===== src/rtl/uplink_frame_tx.sv =====
// rtl/uplink_frame_tx.sv - serial uplink frame transmitter with preamble, gap and Msg-ID/Msg-data sequencing
module uplink_frame_tx #(
    parameter int LONG_FRAME_BITS  = 80,
    parameter int SHORT_FRAME_BITS = 24,
    parameter int PREAMBLE_COUNT   = 8,
    parameter int GAP_BITS         = 2,
    parameter int DIV_WIDTH        = 8
) (
    input  logic                       clk,
    input  logic                       rst_n,
    input  logic [DIV_WIDTH-1:0]       clk_div,
    input  logic                       frm_valid,
    input  logic                       frm_enc_used,
    input  logic [LONG_FRAME_BITS-1:0] frm_data,
    input  logic [7:0]                 frm_msg_len,
    output logic                       frm_ready,
    output logic                       ul_out,
    output logic                       ul_en,
    output logic [7:0]                 msg_cnt,
    output logic                       busy,
    output logic                       frame_done,
    output logic                       proto_err
);

    // bit_idx must count up to the longest phase (payload of a long frame)
    localparam int IDX_W = $clog2(LONG_FRAME_BITS + 1);

    typedef enum logic [1:0] {S_IDLE, S_PREAMBLE, S_PAYLOAD, S_GAP} state_t;

    state_t                     state, state_d;
    logic [DIV_WIDTH-1:0]       div_q;
    logic [DIV_WIDTH-1:0]       cnt, cnt_d;
    logic [IDX_W-1:0]           bit_idx, bit_idx_d;
    logic [IDX_W-1:0]           frame_len;
    logic [LONG_FRAME_BITS-1:0] shreg, shreg_d;
    logic                       is_id_q;
    logic                       expect_id;
    logic [7:0]                 msg_len;

    logic                       accept_ok;
    logic                       accept_bad;
    logic                       tick;
    logic                       last_bit;
    logic [8:0]                 cnt_sum;
    logic [7:0]                 cnt_capped;
    logic                       ul_out_d, ul_en_d, frame_done_d, proto_err_d;

    assign frm_ready  = (state == S_IDLE) && frm_valid;
    assign accept_ok  = frm_ready && (frm_enc_used == expect_id);
    assign accept_bad = frm_ready && (frm_enc_used != expect_id);
    assign tick       = (cnt == div_q);
    assign busy       = (state != S_IDLE);

    // Data-frame byte accounting saturates at the announced message length
    assign cnt_sum    = {1'b0, msg_cnt} + 9'd7;
    assign cnt_capped = (cnt_sum > {1'b0, msg_len}) ? msg_len : cnt_sum[7:0];

    // Last bit of the current phase
    always_comb begin
        last_bit = 1'b0;
        case (state)
            S_PREAMBLE: last_bit = (bit_idx == IDX_W'(PREAMBLE_COUNT - 1));
            S_PAYLOAD:  last_bit = (bit_idx == frame_len - IDX_W'(1));
            S_GAP:      last_bit = (bit_idx == IDX_W'(GAP_BITS - 1));
            default:    last_bit = 1'b0;
        endcase
    end

    // State register
    always_ff @(posedge clk or negedge rst_n) begin
        if (!rst_n) begin
            state <= S_IDLE;
        end else begin
            state <= state_d;
        end
    end

    // Next-state logic: each phase advances on the boundary of its last bit
    always_comb begin
        state_d = state;
        case (state)
            S_IDLE:     if (accept_ok)       state_d = S_PREAMBLE;
            S_PREAMBLE: if (tick && last_bit) state_d = S_PAYLOAD;
            S_PAYLOAD:  if (tick && last_bit) state_d = S_GAP;
            S_GAP:      if (tick && last_bit) state_d = S_IDLE;
            default:    state_d = S_IDLE;
        endcase
    end

    // Datapath next values: bit timer, phase bit index and payload shifter
    always_comb begin
        cnt_d     = '0;
        bit_idx_d = '0;
        shreg_d   = shreg;
        if (state != S_IDLE) begin
            cnt_d     = tick ? '0 : cnt + DIV_WIDTH'(1);
            bit_idx_d = bit_idx;
            if (tick) begin
                bit_idx_d = last_bit ? '0 : bit_idx + IDX_W'(1);
            end
        end
        if (accept_ok) begin
            if (frm_enc_used) begin
                shreg_d = {{(LONG_FRAME_BITS - SHORT_FRAME_BITS){1'b0}}, frm_data[SHORT_FRAME_BITS-1:0]};
            end else begin
                shreg_d = frm_data;
            end
        end else if (state == S_PAYLOAD && tick) begin
            shreg_d = shreg >> 1;
        end
    end

    // Output logic: next values of the registered outputs, derived from the next state
    always_comb begin
        ul_en_d      = (state_d == S_PREAMBLE) || (state_d == S_PAYLOAD);
        ul_out_d     = 1'b0;
        if (state_d == S_PREAMBLE) begin
            ul_out_d = ~bit_idx_d[0];
        end else if (state_d == S_PAYLOAD) begin
            ul_out_d = shreg_d[0];
        end
        frame_done_d = (state == S_GAP) && tick && last_bit;
        proto_err_d  = accept_bad;
    end

    // Datapath registers; frame parameters are frozen at accept
    always_ff @(posedge clk or negedge rst_n) begin
        if (!rst_n) begin
            cnt       <= '0;
            bit_idx   <= '0;
            shreg     <= '0;
            div_q     <= '0;
            frame_len <= '0;
            is_id_q   <= 1'b0;
        end else begin
            cnt     <= cnt_d;
            bit_idx <= bit_idx_d;
            shreg   <= shreg_d;
            if (accept_ok) begin
                div_q     <= clk_div;
                frame_len <= frm_enc_used ? IDX_W'(SHORT_FRAME_BITS) : IDX_W'(LONG_FRAME_BITS);
                is_id_q   <= frm_enc_used;
            end
        end
    end

    // Message sequencing: ID frame opens a message, data frames fill it until msg_len is reached
    always_ff @(posedge clk or negedge rst_n) begin
        if (!rst_n) begin
            expect_id <= 1'b1;
            msg_len   <= '0;
            msg_cnt   <= '0;
        end else if (accept_ok) begin
            if (frm_enc_used) begin
                msg_len <= frm_msg_len;
                msg_cnt <= '0;
            end else begin
                msg_cnt <= cnt_capped;
            end
        end else if (frame_done_d) begin
            if (is_id_q) begin
                expect_id <= 1'b0;
            end else if (msg_cnt >= msg_len) begin
                expect_id <= 1'b1;
                msg_cnt   <= '0;
            end
        end
    end

    // Registered serial and status outputs
    always_ff @(posedge clk or negedge rst_n) begin
        if (!rst_n) begin
            ul_out     <= 1'b0;
            ul_en      <= 1'b0;
            frame_done <= 1'b0;
            proto_err  <= 1'b0;
        end else begin
            ul_out     <= ul_out_d;
            ul_en      <= ul_en_d;
            frame_done <= frame_done_d;
            proto_err  <= proto_err_d;
        end
    end

endmodule


===== config.mk =====
export PLATFORM = asap7
export DESIGN_NAME = uplink_frame_tx
export DESIGN_NICKNAME = d
export VERILOG_FILES = /design/src/rtl/uplink_frame_tx.sv
export SDC_FILE = /design/constraint.sdc
export NUM_CORES = 1
export LEC_CHECK = 0
export BUFFER_PORTS_ARGS = -buffer_cell BUFx2_ASAP7_75t_R
export CORE_ASPECT_RATIO = 1.4
export CORE_MARGIN = 1
export CORE_UTILIZATION = 40
export CORNER = TC
export DETAILED_ROUTE_END_ITERATION = 16
export GPL_TIMING_DRIVEN = 0
export PLACE_DENSITY = 0.63
export SLEW_MARGIN = 20
export SYNTH_ARGS = -nofsm -noshare
export SYNTH_HDL_FRONTEND = slang
export SYNTH_SLANG_ARGS = --single-unit

===== constraint.sdc =====
# times in ps, capacitances in fF
create_clock -name clk -period 1210 [get_ports clk]
set_clock_uncertainty 15 [all_clocks]
set_input_delay 121 -clock clk [delete_from_list [all_inputs] [get_ports clk]]
set_output_delay 121 -clock clk [all_outputs]
set_load 1 [all_outputs]

==> out/metrics.yaml, run 1 <==
floorplanning:
  die_height_um: 20.5
  core_region_area_um2: 242
  die-width_um: 15.2
  design.portCount: 114
  start_util_pct: 40.5
  placement_rows: 68
  die_footprint_um2: 313
yosys:
  mappedNetlistArea_um2: 98.0
  postSynthCellCount: 632
  synth_cell_type_count: 37
  ys_seq_elements: 129
  asyncSetResetFlopFracSynth_pct: 100
  main_combinational_cell_family_by_area_after_synthesis: "compound AO/OA/AOI/OAI gates"
  synthesis.area_per_instance_um2: 0.155
  synth-simple-area-share_pct: 12.4
  synth.yosys.warnings: 1
  dominantRegCellSynth: "DFFASRHQNx1"
  synth_xor_xnor_area_share_pct: 4.11
  synth-compound-area-share_pct: 23.9
  synth.yosys.seq_area_share_pct: 49.9
  yosys.area_share.adder_pct: 0.669
clock_tree:
  clock_pin_slew_worst_setup_and_hold_paths_ps: 15
  post-cts-setup-buffers: 0
  clkLatencyLatePin_ps: 85
  cts.path.max_buffers: 2
  cts_hold_repair.buffers: 0
  root_buffer: "BUFx4"
  clock_sinks: 129
  cts_inserted_buffers: 17
  h_tree_levels: 4
  cts.repair.resized: 0
  clock_tree_from_tritoncts: "built"
detailed_routing:
  postRouteAntennaNets: 0
  viasPerCell: 6.65
  via_count: 6940
  detailed_route_wire_length_um: 2040
  drc_errors: 0
  detail_route.iter0.violations: 230
  post_drt_wl_per_cell_um: 1.95
  first_pass_iters: 4
timing:
  max_slew_margin_pct: 72.3
  finalSetupViolCount: 0
  tightestPinTransition_ps: 88.7
  fin_hold_ws_ps: 22.4
  post-route-min-period_ps: 442
  hold_viol_final: 0
  worst_slack_ps: 768
  maxSlewViolCount: 0
  period_share_pct: 36.5
  setup_total_negative_slack_ps: 0
  max_freq_mhz: 2260
  rsz0062_at_grt: "false"
setup_path:
  cp-end-kind: "flip-flop"
  worst-endpoint-arrival_ps: 491
  startpoint_kind_of_the_worst_setup_timing_path: "flip-flop"
  reg2reg_to: "msg_cnt[6]"
  cpMaxStageDelayCell: "DFFASRHQNx1"
  worstRegToRegCells: 11
  reg2reg_slack_ps: 768
  worst_r2r_start: "msg_cnt[1]"
  cp_max_fo: 10
  worst_path_largest_cell_delay_ps: 80
  path_cells: "AND3x2, OR3x1, BUFx6f, OA211x2, OR5x1, OR3x1, OA211x2, BUFx6f, BUFx12f, AOI21x1, AO221x2"
  worst-endpoint-required_ps: 1259
  setup.worst_path.class: "flip-flop to flip-flop"
pwr:
  clockPowerShare_pct: 60.4
  ir_drop_mv: 0.840
  power.total_uw: 222
  power.leakage_uw: 0.100
  cellPowerDensity_mw_per_mm2: 1820
  power_frac_comb_pct: 5.5
  netSwitchingPower_uw: 58.0
  power.share.switching_pct: 26.2
  power_frac_seq_pct: 34.2
  cell_internal_pwr_uw: 163
cells_and_area:
  area_growth_pct: 24.5
  inserted_diodes: 0
  layout.nets: 994
  layout_common_cells: "154 x BUFx2, 129 x DFFASRHQNx1, 129 x TIEHIx1"
  final_common_cell: "BUFx2"
  final_layout_size_suffix_gt1_share_pct: 35.4
  n_fill_cell: 1323
global_routing:
  grt_remaining_overflow: 0
  grt_max_degree: 59
  global_route.usage.total_pct: 8.03
  grt_first_pass_wirelength_um: 3220
  first_global_vias: 6470
hold_path:
  path_category_of_the_worst_min_delay_check: "input port to asynchronous set/reset pin"
placement:
  place_ws_ps: 777
  gp_weighted_congestion: 0.555
  dp.final_hpwl_um: 1500
  io_buffers: 113
run_status:
  status: "complete, no violations"
flow_run:
  max-cap-violations: 0
final cells by class:
class                   instances  area [µm²]  share of cell area [%]
tie cells                     129        5.64                    4.62
well taps                     136        3.97                    3.25
clock inverters                 6       0.496                   0.406
plain buffers                  47        3.88                    3.18
multi-input cells             341        40.2                    32.9
repair buffers                115        9.16                    7.50
inverters                     114        4.99                    4.09
clock buffers                  26        4.83                    3.95
flip-flops and latches        129        48.9                    40.1
synthesized netlist by cell type, types with 9 or more instances:
cell	number	area share, %
OR3x1	18	1.6
NAND2x1	15	1.3
INVx1	114	5.1
AND3x1	21	1.9
XOR2x2	11	1.8
AO222x2	55	9.8
XNOR2x2	13	2.1
NOR2x1	32	2.9
AO21x1	59	5.3
BUFx2	40	3.0
OR2x2	9	0.80
AND2x2	15	1.3
AO22x1	28	3.7
DFFASRHQNx1	129	50
power groups by stage:
stage	clock, µW	sequential [µW]	combinational (µW)
2_1_floorplan	0	77.5	2.97
3_3_place_gp	0	77.7	11.0
3_5_place_dp	0	77.5	12.1
4_1_cts	136	75.7	12.1
5_1_grt	140	75.6	13.0
6_report	134	75.7	12.1
per-layer routing:
layer	up-vias	wire length [µm]	global-route usage [%]
M1	2625	-	-
M2	3906	776	17.8
M3	330	1020	16.2
M4	79	146	2.32
M5	0	92	3.18
M6	0	0	0
M7	-	0	0
worst max-delay path by stage:
stage                      end        from  cells past startpoint  slack [ps]
floorplan           msg_cnt[5]  msg_cnt[1]                     11         799
global placement     expect_id       rst_n                      1         741
detailed placement  msg_cnt[6]  msg_cnt[1]                     11         777
CTS                 msg_cnt[6]  msg_cnt[1]                     11         772
global route        msg_cnt[6]  msg_cnt[1]                     11         760
finish              msg_cnt[6]  msg_cnt[1]                     11         768
cells by family after synthesis:
family          after synthesis
flops                       129
buf+inv                     161
compound gates              180
fa+ha+maj                     5
other cells                   1
simple gates                131
xor+xnor                     25
flip-flops by register name, summed over array words and instances, names as in the netlist:
register,count
msg_len,8
expect_id,1
state,2
ul_en,1
ul_out,1
frame_len,3
proto_err,1
bit_idx,7
div_q,8
frame_done,1
msg_cnt,8
cnt,8
shreg,80
metrics by stage:
step | instances | cell area (µm²) | utilization, %
2_1_floorplan | 760 | 104 | -
3_3_place_gp | 1009 | 116 | 47.9
3_5_place_dp | 1011 | 117 | 48.3
4_1_cts | 1043 | 122 | 50.5
5_1_grt | 1043 | 122 | 50.5
6_report | 1043 | 122 | 50.5
critical path: cells and delay by family (launching register included):
kind                   cells  cell delay (ps)
flip-flops                 1               80
AND/OR/NAND/NOR            4              147
buffers and inverters      3               69
AO/OA/AOI/OAI              4              104
Note: power is estimated with default switching activity, not from simulation.
==> run 2: changes to the inputs <==
ABC_AREA = 1   (was default)
clock period = 435 ps   (was 1210 ps; I/O delays follow)
==> run 2 against run 1 <==
Effect of this change:
- final area rose by 17%
- global-route usage rose by 0.38 points
- total power rose to 2.9 times the previous value
- routed wire length rose by 8.8%
- sequential power rose to 2.8 times the previous value
- sequential cell count did not move
- register-to-register slack got worse by 740 ps
- count of clock-buffer cells in the layout rose by 1
- cell count rose by 27%
- non-clock buffer count rose by 192
- critical path depth fell by 2
- first-iteration DRC count rose by 13%
- critical endpoint is now shreg[79]
- largest cell class unchanged
- largest power group unchanged
==> out/metrics.yaml, run 2 <==
placement:
  place.detailed.instances: 1094
  postPlaceCellArea_um2: 122
  io_buffers: 113
  dp.final_hpwl_um: 1560
  gp_weighted_congestion: 0.554
yosys:
  yosys-top-cells-area: "DFFASRHQNx1 47%, AO221x1 11%, AND2x2 7.3%, INVx1 5.7%, OAI21x1 3.9%"
  synth_top_area_share_pct: 47.2
  asyncSetResetFlopFracSynth_pct: 100
  ys_seq_elements: 129
  postSynthCellCount: 711
  synth_common_cells: "135 x INVx1, 129 x DFFASRHQNx1, 86 x AND2x2"
  post-synth-top-area-cell: "DFFASRHQNx1"
  synth.yosys.seq_area_share_pct: 47.2
  synthesis.area_per_instance_um2: 0.146
  synth_cell_type_count: 33
  dominantRegCellSynth: "DFFASRHQNx1"
  post-synth-top-count-cell: "INVx1"
  synth.yosys.warnings: 1
  mappedNetlistArea_um2: 104
global_routing:
  first_global_vias: 7709
  grt_first_pass_wirelength_um: 3540
  grt_remaining_overflow: 0
  grt_max_degree: 56
  global_route.usage.total_pct: 8.41
clock_tree:
  cts_inserted_buffers: 17
  clock_pin_slew_worst_setup_and_hold_paths_ps: 14
  cts.path.max_buffers: 2
  clock_tree_from_tritoncts: "built"
  clock_sinks: 129
  post-cts-setup-buffers: 0
  h_tree_levels: 4
  clkLatencyLatePin_ps: 84
  root_buffer: "BUFx4"
pwr:
  cellPowerDensity_mw_per_mm2: 4510
  ir_drop_mv: 2.55
  power.total_uw: 641
  power.leakage_uw: 0.119
cells_and_area:
  fin_util_pct: 55.5
  final-instance-count-excl-fill: 1325
  largest_register_ff_count: 80
  final_layout_size_suffix_gt1_share_pct: 43.3
  design_area_um2: 142
  layout.nets: 1275
  n_fill_cell: 1348
  layout_common_cells: "348 x BUFx2, 134 x INVx1, 129 x DFFASRHQNx1, 129 x TIEHIx1, 86 x AND2x2"
  largest-register: "shreg"
  area_growth_pct: 37.5
  inserted_diodes: 0
  final_common_cell: "BUFx2"
timing:
  rsz0062_at_grt: "false"
  maxSlewViolCount: 0
  finalSetupViolCount: 0
  post-route-min-period_ps: 405
  setup_total_negative_slack_ps: 0
  tightestPinTransition_ps: 143
  hold_viol_final: 0
  max_freq_mhz: 2470
  max_slew_margin_pct: 55.2
  period_share_pct: 93.2
hold_path:
  path_category_of_the_worst_min_delay_check: "input port to flip-flop"
  hold_path.startpoint: "frm_data[1]"
detailed_routing:
  drc_errors: 0
  viasPerCell: 6.04
  post_drt_wl_per_cell_um: 1.67
  detailed_route_wire_length_um: 2220
  via_count: 8002
  first_pass_iters: 4
  postRouteAntennaNets: 0
  detail_route.iter0.violations: 260
floorplanning:
  die-width_um: 15.6
  start_util_pct: 40.4
  die_footprint_um2: 328
  design.portCount: 114
  placement_rows: 70
  die_height_um: 21.0
  core_region_area_um2: 256
setup_path:
  worst-endpoint-required_ps: 483
  reg2reg_slack_ps: 30
  cp_max_fo: 10
  cp-end-kind: "flip-flop"
  startpoint_kind_of_the_worst_setup_timing_path: "flip-flop"
  setup.worst_path.class: "flip-flop to flip-flop"
  crit_path_start: "state[0]"
  worst_r2r_start: "state[0]"
  worst-endpoint-arrival_ps: 454
run_status:
  status: "complete, no violations"
flow_run:
  max-cap-violations: 0
[run 2: worst max-delay path: stages (launching register included)]
cell and delay, ps:
DFFASRHQNx1 82, AND2x2 40, NAND2x1 25, AO21x1 42, INVx2 32, NOR2x2 28
BUFx2 36, BUFx2 35, AO22x1 26, BUFx2 18
[run 2: per-stage QoR]
stage	hold slack (ps)	setup WS [ps]
floorplan	1.83	67.4
global placement	49.7	13.9
detailed placement	41.4	13.4
CTS	0.0253	8.94
global route	-0.566	8.10
finish	4.09	29.6
[run 2: cell families after synthesis]
logic type               synth area share (%)
AND/OR/NAND/NOR                          19.6
other                                  0.0423
adder cells (fa/ha/maj)                 0.127
AO/OA/AOI/OAI                            21.1
flip-flops                               47.2
buffers and inverters                    8.97
XOR/XNOR                                 2.94
[run 2: what timing repair did]
item	CTS	global route
setup endpoints to repair	0	4
gates resized for setup	0	1
endpoints found under the hold margin	130	46
hold buffers	156	46
[run 2: area by class of cell]
type	count	area (µm²)	area share [%]
plain buffers	37	3.06	2.15
repair buffers	317	23.9	16.8
flip-flops and latches	129	48.9	34.4
well taps	140	4.08	2.87
clock inverters	2	0.160	0.113
multi-input cells	404	45.3	31.8
clock buffers	27	5.03	3.54
tie cells	129	5.64	3.97
inverters	140	6.24	4.39
[run 2: power by group]
group          switching, µW  internal, µW  leakage, µW
Clock                    135           235      0.00753
Combinational           26.7          35.2       0.0921
Sequential                 0           209       0.0196
Total                    162           479        0.119
[run 2: worst paths after layout]
kind	endpoint	depth (start not counted)
worst max-delay path	shreg[79]	9
worst min-delay path	shreg[1]	4
worst max register to register	shreg[79]	9
worst min register to register	frame_len[4]	1
max in group asynchronous	msg_cnt[5]	5
min in group asynchronous	shreg[13]	5
[run 2: per-layer routing]
| layer | up-vias | routed length [µm] | global-route usage (%) |
|---|---|---|---|
| M1 | 3140 | - | - |
| M2 | 4414 | 796 | 17.3 |
| M3 | 360 | 1200 | 18.4 |
| M4 | 88 | 130 | 2.07 |
| M5 | 0 | 95 | 3.21 |
| M6 | 0 | 0 | 0 |
| M7 | - | 0 | 0 |
==> run 3: changes to the inputs <==
clock period = 515 ps   (was 435 ps; I/O delays follow)
==> run 3 against run 2 <==
Effect of this change:
- total power is 17% lower
- critical endpoint is now msg_cnt[0]
- maximum frequency is 2.8% lower
- utilization is 2.4 points lower
- highest routed layer unchanged
==> out/metrics.yaml, run 3 (synthesized netlist as in run 2, its figures left out) <==
run_status:
  status: "complete, no violations"
setup_path:
  path_cells: "AND2x2, NAND2x1, AO21x1, INVx1, BUFx2, AOI21x1, NAND2x1, OAI21x1"
  cp_max_fo: 10
  worst_r2r_start: "state[0]"
  worst-endpoint-arrival_ps: 465
  critical_path_s_most_frequent_cell: "NAND2x1"
  reg2reg_slack_ps: 98
  worst-endpoint-required_ps: 563
  startpoint_kind_of_the_worst_setup_timing_path: "flip-flop"
  worst_path_largest_cell_delay_ps: 82
  cp-end-kind: "flip-flop"
  worstRegToRegCells: 8
  cpMaxStageDelayCell: "DFFASRHQNx1"
  reg2reg_to: "msg_cnt[0]"
  setup.worst_path.class: "flip-flop to flip-flop"
floorplanning:
  design.portCount: 114
  die_footprint_um2: 328
  die-width_um: 15.6
  placement_rows: 70
  start_util_pct: 40.4
  die_height_um: 21.0
  core_region_area_um2: 256
timing:
  period_share_pct: 81.0
  hold_viol_final: 0
  max_freq_mhz: 2400
  max_slew_margin_pct: 55.1
  worst_slack_ps: 97.9
  finalSetupViolCount: 0
  maxSlewViolCount: 0
  setup_total_negative_slack_ps: 0
  post-route-min-period_ps: 417
  tightestPinTransition_ps: 144
  rsz0062_at_grt: "false"
pwr:
  power.share.switching_pct: 25.1
  ir_drop_mv: 2.16
  power.total_uw: 533
  netSwitchingPower_uw: 134
  power_frac_seq_pct: 33.1
  power.leakage_uw: 0.112
  power_frac_comb_pct: 8.2
  cell_internal_pwr_uw: 399
  cellPowerDensity_mw_per_mm2: 3910
  clockPowerShare_pct: 58.7
detailed_routing:
  via_count: 7614
  postRouteAntennaNets: 0
  drc_errors: 0
  post_drt_wl_per_cell_um: 1.69
  viasPerCell: 6.13
  detail_route.iter0.violations: 262
  detailed_route_wire_length_um: 2090
  first_pass_iters: 4
cells_and_area:
  sequential_cell_area_um2: 48.9
  largest-register: "shreg"
  n_fill_cell: 1379
  final_common_cell: "BUFx2"
  largest_register_ff_count: 80
  area_growth_pct: 31.6
  inserted_diodes: 0
  multiInputGateArea_um2: 45.3
  layout_common_cells: "265 x BUFx2, 135 x INVx1, 129 x DFFASRHQNx1, 129 x TIEHIx1, 86 x AND2x2"
  final_layout_size_suffix_gt1_share_pct: 38.9
  layout.nets: 1192
global_routing:
  grt_first_pass_wirelength_um: 3450
  global_route.usage.total_pct: 8.20
  first_global_vias: 7465
  grt_max_degree: 56
  grt_remaining_overflow: 0
clock_tree:
  cts_hold_repair.buffers: 119
  clkLatencyLatePin_ps: 84
  cts.repair.resized: 0
  cts_inserted_buffers: 17
  cts.path.max_buffers: 2
  h_tree_levels: 4
  clock_tree_from_tritoncts: "built"
  root_buffer: "BUFx4"
  clock_pin_slew_worst_setup_and_hold_paths_ps: 14
  clock_sinks: 129
  post-cts-setup-buffers: 0
placement:
  place_ws_ps: 93.4
  io_buffers: 113
  gp_weighted_congestion: 0.554
  dp.final_hpwl_um: 1560
hold_path:
  holdPathStages: 4
  path_category_of_the_worst_min_delay_check: "input port to flip-flop"
  hold_path_end: "proto_err"
  hold_path.startpoint: "frm_valid"
flow_run:
  max-cap-violations: 0
## run 3: cell type report
cell class	instances	area share, %
multi-input cells	404	33.2
flip-flops and latches	129	35.9
tie cells	129	4.14
repair buffers	234	13.1
well taps	140	3.00
clock inverters	2	0.118
plain buffers	37	2.25
inverters	140	4.57
clock buffers	27	3.69
## run 3: worst max-delay path: cells and delay by family, from the launching register on
kind	cells	cell delay (ps)
AOI/OAI and AO/OA	3	109
buffers and inverters	2	94
and+or+nand+nor	3	89
DFF	1	82
## run 3: layer usage
layer  vias up  GRT usage, %  routed length, µm
M1        2974             -                  -
M2        4196          17.2                775
M3         348          17.7               1100
M4          96          2.04                121
M5           0          3.05                 96
M6           0             0                  0
M7           -             0                  0
## run 3: worst max path at each step
stage,from,endpoint,slack (ps),depth (start not counted)
after floorplan,msg_cnt[2],msg_cnt[4],147,11
after global placement,state[0],msg_cnt[7],94,8
after detailed placement,state[0],msg_cnt[4],93,8
after CTS,state[0],msg_cnt[0],95,8
after global routing,state[0],msg_cnt[4],79,8
final,state[0],msg_cnt[0],98,8
## run 3: per-stage QoR
stage	util (%)	hold WS [ps]	cell area [µm²]	std cells
after floorplan	-	9.83	109	839
after global placement	47.4	49.7	121	1092
after detailed placement	47.8	49.4	122	1094
after CTS	53.2	1.57	136	1242
after global routing	53.2	0.344	136	1242
final	53.2	5.16	136	1242
## run 3: power by group through the flow
stage               clock, µW  combinational, µW  sequential [µW]
floorplan                   0               6.89              181
global placement            0               26.0              181
detailed placement          0               28.4              181
CTS                       317               43.6              176
global route              327               46.5              176
finish                    313               43.7              176
